$ cat src/rtl/umult_acc.sv
// Accumulates N_TERMS unsigned products from the multiplier into one wide sum and hands it off.
// Optional UMULT_ACC_SATURATE_EN clamps the sum to all ones on carry-out instead of wrapping.
//
// state | meaning
// ACCUM | accepting products, building the sum
// DRAIN | sum finished, held on acc_out until out_ready
module umult_acc #(
  parameter int PW      = 128,
  parameter int ACC_W   = 132,
  parameter int N_TERMS = 16,
  parameter int CNT_W   = 8
) (
  input  logic             clk,
  input  logic             rst_n,
  input  logic             in_valid,
  output logic             in_ready,
  input  logic [PW-1:0]    product,
  input  logic             clear,
  output logic             out_valid,
  input  logic             out_ready,
  output logic [ACC_W-1:0] acc_out,
  output logic [CNT_W-1:0] term_cnt,
  output logic             overflow
);

  typedef enum logic {
    ACCUM = 1'b0,
    DRAIN = 1'b1
  } state_t;

  localparam logic [CNT_W-1:0] N_TC = CNT_W'(N_TERMS);

  state_t           state;
  state_t           state_nxt;
  logic [ACC_W-1:0] acc;
  logic [ACC_W:0]   prod_ext;
  logic [ACC_W:0]   sum;
  logic             carry;
  logic [ACC_W-1:0] acc_add;
  logic [CNT_W-1:0] cnt_inc;
  logic             last_term;
  logic             accept;
  logic             handoff;

  assign in_ready  = (state == ACCUM);
  assign out_valid = (state == DRAIN);
  assign acc_out   = acc;

  // clear wins over both accept and handoff
  assign accept    = in_valid & in_ready & ~clear;
  assign handoff   = out_ready & out_valid & ~clear;
  assign cnt_inc   = term_cnt + 1'b1;
  assign last_term = (cnt_inc == N_TC);

  always_comb begin
    prod_ext = '0;
    prod_ext[PW-1:0] = product;
    sum   = {1'b0, acc} + prod_ext;
    carry = sum[ACC_W];
`ifdef UMULT_ACC_SATURATE_EN
    acc_add = carry ? '1 : sum[ACC_W-1:0];
`else
    acc_add = sum[ACC_W-1:0];
`endif
  end

  always_comb begin
    state_nxt = state;
    if (clear) begin
      state_nxt = ACCUM;
    end else begin
      case (state)
        ACCUM:   if (accept && last_term) state_nxt = DRAIN;
        DRAIN:   if (handoff) state_nxt = ACCUM;
        default: state_nxt = ACCUM;
      endcase
    end
  end

  always_ff @(posedge clk or negedge rst_n) begin
    if (!rst_n) begin
      state <= ACCUM;
    end else begin
      state <= state_nxt;
    end
  end

  always_ff @(posedge clk or negedge rst_n) begin
    if (!rst_n) begin
      acc      <= '0;
      term_cnt <= '0;
      overflow <= 1'b0;
    end else if (clear || handoff) begin
      acc      <= '0;
      term_cnt <= '0;
      overflow <= 1'b0;
    end else if (accept) begin
      acc      <= acc_add;
      term_cnt <= cnt_inc;
      overflow <= overflow | carry;
    end
  end

endmodule
$ cat config.mk
export PLATFORM = asap7
export DESIGN_NAME = umult_acc
export DESIGN_NICKNAME = d
export VERILOG_FILES = /design/src/rtl/umult_acc.sv
export SDC_FILE = /design/constraint.sdc
export NUM_CORES = 1
export LEC_CHECK = 0
export BUFFER_PORTS_ARGS = -buffer_cell BUFx2_ASAP7_75t_R
export CELL_PAD_IN_SITES_DETAIL_PLACEMENT = 1
export CELL_PAD_IN_SITES_GLOBAL_PLACEMENT = 2
export CORE_ASPECT_RATIO = 1.2
export CORE_MARGIN = 1
export CORE_UTILIZATION = 40
export CORNER = TC
export DETAILED_ROUTE_END_ITERATION = 7
export GPL_ROUTABILITY_DRIVEN = 0
export GPL_TIMING_DRIVEN = 0
export PLACE_DENSITY = 0.9
export SLEW_MARGIN = 20
export SYNTH_ARGS = -nofsm -noshare
export SYNTH_HDL_FRONTEND = slang
export SYNTH_SLANG_ARGS = --single-unit
$ cat constraint.sdc
# times in ps, capacitances in fF
create_clock -name clk -period 1120 [get_ports clk]
set_clock_uncertainty 10 [all_clocks]
set_input_delay 168 -clock clk [delete_from_list [all_inputs] [get_ports clk]]
set_output_delay 168 -clock clk [all_outputs]
set_load 2 [all_outputs]
# Word level (Yosys, flattened, before mapping)
# Cells that the tools add are included.
[op_classes]
add_sub_neg = 2
eq_ne = 1
muxes = 10
bitwise_logic = 7
reduce_logical = 3
[ops]
columns = ["operator", "count"]
rows = [
  ["132-bit 2-to-1 mux", 2],
  ["132-bit by 128-bit adder with 133-bit output", 1],
  ["8-bit 2-to-1 mux", 2],
  ["8-bit by 1-bit adder with 8-bit output (second input constant)", 1],
  ["8-bit by 5-bit == test with 1-bit output (second input constant)", 1],
  ["1-bit 2-to-1 mux", 5],
  ["1-bit AND", 4],
  ["1-bit NOT", 2],
  ["1-bit one-hot mux with 2 select lines", 1],
  ["2-bit nonzero test", 1],
  ["1-bit logical AND", 1],
  ["1-bit logical OR", 1],
  ["1-bit OR", 1],
]
[word_totals]
reg_bits = 142
inputBits = 133
out_inout_bits = 143

# Logic depth before layout (Yosys ltp)
# Gate-level depths: netlist of run 1.
[depth]
depth_word = 7
ltp_mapped = 15
depth_no_buf = 15

# Least setup slack after synthesis of run 1
# OpenSTA, ideal clock, no wires.
[synth_path]
path_kind = "input-to-reg"
startpoint = "in product[0]"
endpoint = "reg acc[108] (netlist: acc_out[108])"
setup_time_ps = 24.8
arrival_ps = 548.7
t_required_ps = 1085.2
slack_ps = 536.5
stages = 14
path_buffers = 0
path_cell_list = "AND2x2 -> FAx1 -> INVx1 -> MAJx2 -> MAJx2 -> AO21x1 -> AO211x2 -> AO21x1 -> AO21x1 -> AND3x1 -> OR5x1 -> AND3x1 -> OA211x2 -> AOI21x1"
[synth_between]
elab_chain_cells = 3
[synth_rtl]
columns = ["item", "line", "source"]
rows = [
  ["start, declared", "17", "input logic [PW-1:0] product,"],
  ["132-bit by 128-bit adder with 133-bit output", "58", "sum = {1'b0, acc} + prod_ext;"],
  ["132-bit 2-to-1 mux", "97", "end else if (accept) begin"],
  ["132-bit 2-to-1 mux", "93", "end else if (clear || handoff) begin"],
  ["end signal, assigned", "90", "acc <= '0;"],
  ["end signal, assigned", "94", "acc <= '0;"],
  ["end signal, assigned", "98", "acc <= acc_add;"],
  ["end, declared", "35", "logic [ACC_W-1:0] acc;"],
]
# No other way between the ends. The select of a mux whose other input is x is not followed.
# A chain may end at the register's enable or synchronous reset.

# Worst setup path in the final report of run 1
[layout_path]
startpoint = "in product[0]"
endpoint = "reg acc[130] (netlist: acc_out[130])"
# Same word-level chain as after synthesis.

==> metrics.txt, run 1 <==
IO Port Bufs=259; CTS max path bufs=2; fin crit period=595 ps; DRT antenna net count=0; area leader, netlist=DFFASRHQNx1; #FFs+latches synth=142; worst slew pin tran=141 ps; Crit Path Category=in -> reg; die area=854 um^2; internal power=0.661 mW; gr ovfl total=0; crit path max fanout=5; r2r setup slk=539 ps; slew margin rel.=0.559; DR WL/cell=3.36 um; First-pass DRT Iterations=4; Slew Viols, Final=0; RSZ-0062 raised after global routing=no; CP startpoint kind=input port; Clk network pwr share=0.167; core region area=736 um^2; largest net degree at the start of global routing=61; number of diodes=0; fraction of layout cells with a size suffix above 1=0.465; combinational share of power=0.663; crit path from=product[0]; M3 wire len=5.51 mm; CTS Sinks=142; Hold WS=54.2 ps; synth top area cells=DFFASRHQNx1, AND2x2, AO21x1; pwr dens=3620 nW/um^2; Sequential Power Share=0.170; P_leak=284 nW; status=finished clean; R2R Path Start=acc_out[1]$_DFFE_PN0P_; Worst-Skew Late Latency=89 ps; DP HPWL=8.80 mm; Req. time, crit path=1172 ps; Rows=110; Sw Share=0.458; initial core utilization=0.402; cell breakdown of the critical path=BUFx2 -> AND2x2 -> FAx1 -> INVx1 -> MAJx2 -> MAJx2 -> AO21x1 -> AOI211x1 -> OAI21x1 -> AO221x1 -> AO211x2 -> AO31x2 -> AND3x1 -> XNOR2x2 -> AND2x2; H-Tree Level Count=4; Hold Fails Final Rpt=0; vias=27.4k; vias per cell=8.65; cell area after synthesis=296 um^2; vias in the first global route=25.2k; Die Ht=31.8 um; Post-CTS Setup Bufs=0; Post-Synthesis Cells=2509; DRC Markers=0; Peak VDD IR=1170 uV; Design Power=1.22 mW; Psw=0.558 mW; Worst path slowest cell=AO221x1; worst hold path class=reg -> reg; HP Start=acc_out[53]$_DFFE_PN0P_; max cap viols=0; final setup TNS=0 ps; top-area cell type share of the netlist area=0.182; CTS tree=built; Tcrit/Tclk final=0.531; routed wire length=10.6 mm; YS warnings=1; async set-reset flop share out of synthesis=1.00; endpoint type of the worst setup path=register; I/O pin total=276; final net count=3064; synthesis-to-layout area growth=13.6%; Avg Cell Area, Syn=0.118 um^2; Worst path max stage delay=55 ps; GRT Overall Usage=0.145; Clock Pin Slew Worst Setup and Hold Paths=14 ps; M2 wire length=3.70 mm; Clock Tree Root=BUFx8; Max Clk Rate=1680 MHz; DR iter-0 viols=623; Hold Buf Count CTS=0; # resized after CTS=0; crit path buf inv count=2; Netlist cell types=46; first-pass GRT wire length=15.1 mm; Util after Layout=0.457; register area share after synthesis=0.182; ys flop type=DFFASRHQNx1; die width=26.8 um; Num CTS Buffers=17; M4 WL=1.02 mm; CP arrival=646 ps; # setup viols final=0; critical path's top delay family=compound AO/OA/AOI/OAI gates; Top Metal Used=M6
[layer usage]
| layer | track usage | vias to the layer above |
|---|---|---|
| M7 | 0 | - |
| M6 | 0 | 0 |
| M5 | 0.0386 | 2 |
| M4 | 0.0425 | 285 |
| M3 | 0.322 | 1805 |
| M2 | 0.299 | 15600 |
| M1 | - | 9712 |
[state kept, by name, indices dropped and copies added (netlist names)]
name and cells:
overflow 1, acc_out 132, out_valid 1, term_cnt 8
[per-stage QoR]
stage	instances	area [um^2]	setup WS (ps)
floorplan	2650	302	537
global placement	3129	328	451
global route	3163	337	512
CTS	3163	337	533
detailed placement	3131	329	448
finish	3163	337	525
[path summary, 6_finish.rpt]
| kind | to | depth (start not counted) |
|---|---|---|
| hold / removal | acc_out[53]$_DFFE_PN0P_ | 1 |
| min in group asynchronous | acc_out[34]$_DFFE_PN0P_ | 1 |
| max in group asynchronous | acc_out[104]$_DFFE_PN0P_ | 3 |
| hold reg to reg | acc_out[53]$_DFFE_PN0P_ | 1 |
| setup / recovery | acc_out[130]$_DFFE_PN0P_ | 15 |
| setup reg to reg | acc_out[130]$_DFFE_PN0P_ | 14 |
[layout by cell type, fill, tap and decap left out, types with 32 or more instances in the layout]
master         n
AND2x2       405
INVx1        174
OR3x1         48
TIEHIx1      142
AND3x1       186
MAJx2         47
OR2x2         67
AO221x1       70
OAI21x1      117
DFFASRHQNx1  142
OA21x2        95
NAND2x1      106
AND4x1        35
BUFx2        311
OA211x2       90
AOI21x1       32
XNOR2x2      205
AO21x1       393
[Yosys cell counts (20+ instances only)]
master and number:
AO32x1 21, XNOR2x2 205, BUFx2 53, XOR2x2 29, AND3x1 186, OA211x2 90
OA21x2 95, INVx1 174, OR3x1 48, MAJx2 47, INVx2 22, AO221x1 70
AOI21x1 32, AND4x1 35, AO22x1 28, AO21x1 393, OA31x2 20, AND2x2 405
DFFASRHQNx1 142, NAND2x1 106, OR2x2 67, OAI21x1 117
[power groups by stage]
stage,Clock [mW],Combinational (mW),Sequential (mW)
final,0.203,0.808,0.207
after global routing,0.210,0.833,0.209
after CTS,0.205,0.800,0.206
after detailed placement,0,0.796,0.209
after global placement,0,0.787,0.207
after floorplan,0,0.634,0.203
[logic make-up (layout without fill, tap and decap cells)]
group | count (synthesis) | in the layout | share of synthesized area
other | 1 | 142 | 0.000148
AND/OR/NAND/NOR | 894 | 894 | 0.269
buffers and inverters | 259 | 552 | 0.0464
flip-flops | 142 | 142 | 0.182
XOR/XNOR | 239 | 239 | 0.130
AO/OA/AOI/OAI | 926 | 926 | 0.352
adder cells (fa/ha/maj) | 48 | 48 | 0.0215
[area by class of cell]
class / instances / area [um^2]
tap: 220 / 6.42
buffer: 62 / 4.77
timing repair buffer: 261 / 19.8
fill: 5114 / 400
inverter: 197 / 8.98
multi-input combinational: 2107 / 229
clock buffer: 17 / 5.31
tie: 142 / 6.21
clock inverter: 15 / 2.64
sequential: 142 / 53.8
(Power assumes the default switching activity.)
==> run 2, diff against run 1 <==
--- a/config.mk
+++ b/config.mk
@@ -10,12 +10,12 @@
 export CELL_PAD_IN_SITES_GLOBAL_PLACEMENT = 2
 export CORE_ASPECT_RATIO = 1.2
 export CORE_MARGIN = 1
-export CORE_UTILIZATION = 40
+export CORE_UTILIZATION = 39
 export CORNER = TC
 export DETAILED_ROUTE_END_ITERATION = 7
 export GPL_ROUTABILITY_DRIVEN = 0
 export GPL_TIMING_DRIVEN = 0
-export PLACE_DENSITY = 0.9
+export PLACE_DENSITY = 0.88
 export SLEW_MARGIN = 20
 export SYNTH_ARGS = -nofsm -noshare
 export SYNTH_HDL_FRONTEND = slang
==> constraint.sdc (replaced) <==
# times in ps, capacitances in fF
create_clock -name clk -period 600 [get_ports clk]
set_clock_uncertainty 10 [all_clocks]
set_input_delay 90 -clock clk [delete_from_list [all_inputs] [get_ports clk]]
set_output_delay 90 -clock clk [all_outputs]
set_load 2 [all_outputs]
==> run 2 against run 1 <==
Effect of this change: sequential power grew 87%; global-route usage shrank 0.22 points; cell area up 0.33%; highest routed layer unchanged.
==> metrics.txt, run 2 (synthesized netlist as in run 1, its figures left out) <==
DRC Markers=0 (unchanged); synthesis-to-layout area growth=14.0% (was 13.6%); vias in the first global route=25.0k (was 25.2k); final net count=3065 (was 3064); CTS Sinks=142 (unchanged); pwr dens=6710 nW/um^2 (was 3620 nW/um^2); max cap viols=0 (unchanged); most frequent cells in the layout=AND2x2, AO21x1, BUFx2 (unchanged); status=finished clean (unchanged); number of diodes=0 (unchanged); H-Tree Level Count=4 (unchanged); Placement Cell Area=330 um^2 (was 329 um^2); crit path max fanout=5 (unchanged); GRT Overall Usage=0.143 (was 0.145); Tcrit/Tclk final=0.966; die area=874 um^2 (was 854 um^2); CP arrival=631 ps (was 646 ps); Crit Path Category=reg -> reg (was in -> reg); Clock Pin Slew Worst Setup and Hold Paths=15 ps (was 14 ps); P_leak=284 nW (about the same); worst slew pin tran=153 ps (was 141 ps); # setup viols final=0 (unchanged); post-route insts no fill=3222 (was 3163); gr ovfl total=0 (unchanged); DR WL/cell=3.33 um (was 3.36 um); Clock Tree Root=BUFx8 (unchanged); endpoint type of the worst setup path=register (unchanged); routed wire length=10.7 mm (was 10.6 mm); initial core utilization=0.394 (was 0.402); IO Port Bufs=259 (unchanged); fin crit period=580 ps; Die Ht=32.2 um (was 31.8 um); vias=27.4k (about the same); core region area=753 um^2 (was 736 um^2); CTS max path bufs=2 (unchanged); DP HPWL=8.87 mm (was 8.80 mm); Peak VDD IR=2800 uV (was 1170 uV); slew margin rel.=0.521 (was 0.559); Num CTS Buffers=17 (unchanged); largest net degree at the start of global routing=58 (was 61); Design Power=2.27 mW (was 1.22 mW); RSZ-0062 raised after global routing=no (unchanged); Design Area, Final=338 um^2 (was 337 um^2); CP startpoint kind=register (was input port); Worst path max stage delay=65 ps (was 55 ps); DR iter-0 viols=634 (was 623); Max Clk Rate=1730 MHz; Worst path slowest cell=DFFASRHQNx1 (was AO221x1); CTS tree=built (unchanged); Worst-Skew Late Latency=95 ps (was 89 ps); Rows=111 (was 110); Req. time, crit path=651 ps (was 1172 ps); First-pass DRT Iterations=4 (unchanged); worst hold path class=in -> async (was reg -> reg); Util after Layout=0.449 (was 0.457); fraction of layout cells with a size suffix above 1=0.466 (was 0.465); commonest non-fill, non-tap cell in the layout=AND2x2 (unchanged); final setup TNS=0 ps (unchanged); max reg flops=132 (unchanged); I/O pin total=276 (unchanged); Hold Fails Final Rpt=0 (unchanged); first-pass GRT wire length=15.2 mm (was 15.1 mm); dpl cells=3189 (was 3131); cell breakdown of the critical path=INVx1 -> AND2x2 -> FAx1 -> INVx1 -> MAJx2 -> MAJx2 -> AO21x1 -> AOI211x1 -> OAI21x1 -> AO221x2 -> AO211x2 -> AO31x2 -> AND3x1 -> XNOR2x2 -> AND2x2 (was BUFx2 -> AND2x2 -> FAx1 -> INVx1 -> MAJx2 -> MAJx2 -> AO21x1 -> AOI211x1 -> OAI21x1 -> AO221x1 -> AO211x2 -> AO31x2 -> AND3x1 -> XNOR2x2 -> AND2x2); vias per cell=8.50 (was 8.65); DRT antenna net count=0 (unchanged); die width=27.2 um (was 26.8 um); Slew Viols, Final=0 (unchanged)
run 2: changes by cell type in the layout (fill, tap and decap cells not counted), sizes merged:
| cell | before | now |
|---|---|---|
| BUF | 340 | 343 |
| CKINVDC | 4 | 2 |
run 2: cell type report:
class | instances | area, um^2
multi-input cells | 2107 | 229
fillers | 5189 | 415
flip-flops and latches | 142 | 53.8
repair buffers | 262 | 19.9
clock inverters | 13 | 1.72
plain buffers | 62 | 4.77
clock buffers | 19 | 5.55
well taps | 278 | 8.11
tie cells | 142 | 6.21
inverters | 197 | 8.98
run 2: critical path, delay by kind of cell (launching register included):
kind / cells / cell delay [ps]
AO/OA/AOI/OAI: 6 / 252
XOR/XNOR: 1 / 27
adder cells (fa/ha/maj): 3 / 75
buffers and inverters: 2 / 39
flip-flops: 1 / 65
AND/OR/NAND/NOR: 3 / 76
run 2: repair_timing:
| action | 4_1_cts | 5_1_grt |
|---|---|---|
| endpoints found under the setup margin | 0 | 1 |
| setup buffers | 0 | 0 |
| gates resized for setup | 0 | 1 |
| endpoints found under the hold margin | 29 | 0 |
| hold buffers | 1 | 0 |
run 2: path summary, 6_finish.rpt:
check | from | endpoint | slack, ps | cells past startpoint
min | rst_n | acc_out[34]$_DFFE_PN0P_ | 7 | 2
max reg2reg | acc_out[0]$_DFFE_PN0P_ | acc_out[130]$_DFFE_PN0P_ | 20 | 15
max | acc_out[0]$_DFFE_PN0P_ | acc_out[130]$_DFFE_PN0P_ | 20 | 15
max in group asynchronous | rst_n | acc_out[101]$_DFFE_PN0P_ | 448 | 3
min reg2reg | acc_out[53]$_DFFE_PN0P_ | acc_out[53]$_DFFE_PN0P_ | 54 | 1
min in group clk | product[51] | acc_out[51]$_DFFE_PN0P_ | 36 | 3
run 2: stage by stage:
step / hold WS (ps) / setup WS (ps)
CTS: 4.95 / 15.3
detailed placement: 54.4 / -0.0237
global placement: 52.9 / 4.60
global route: 2.91 / 9.65
finish: 6.91 / 20.4
floorplan: 51.0 / 94.5
run 2: where the power goes:
part           switching, mW  internal, mW  leakage, nW
combinational          0.786         0.724          252
clock                  0.160         0.209         10.3
sequential            0.0850         0.302         22.1
run 2: layer usage:
| layer | vias to the layer above | share of wire | track usage | wire length (um) |
|---|---|---|---|---|
| M1 | 9714 | - | - | - |
| M2 | 15600 | 0.34 | 0.296 | 3690 |
| M3 | 1749 | 0.52 | 0.316 | 5570 |
| M4 | 313 | 0.096 | 0.0392 | 1030 |
| M5 | 4 | 0.039 | 0.0401 | 420 |
| M6 | 0 | 0.00019 | 0 | 2 |
| M7 | - | 0 | 0 | 0 |
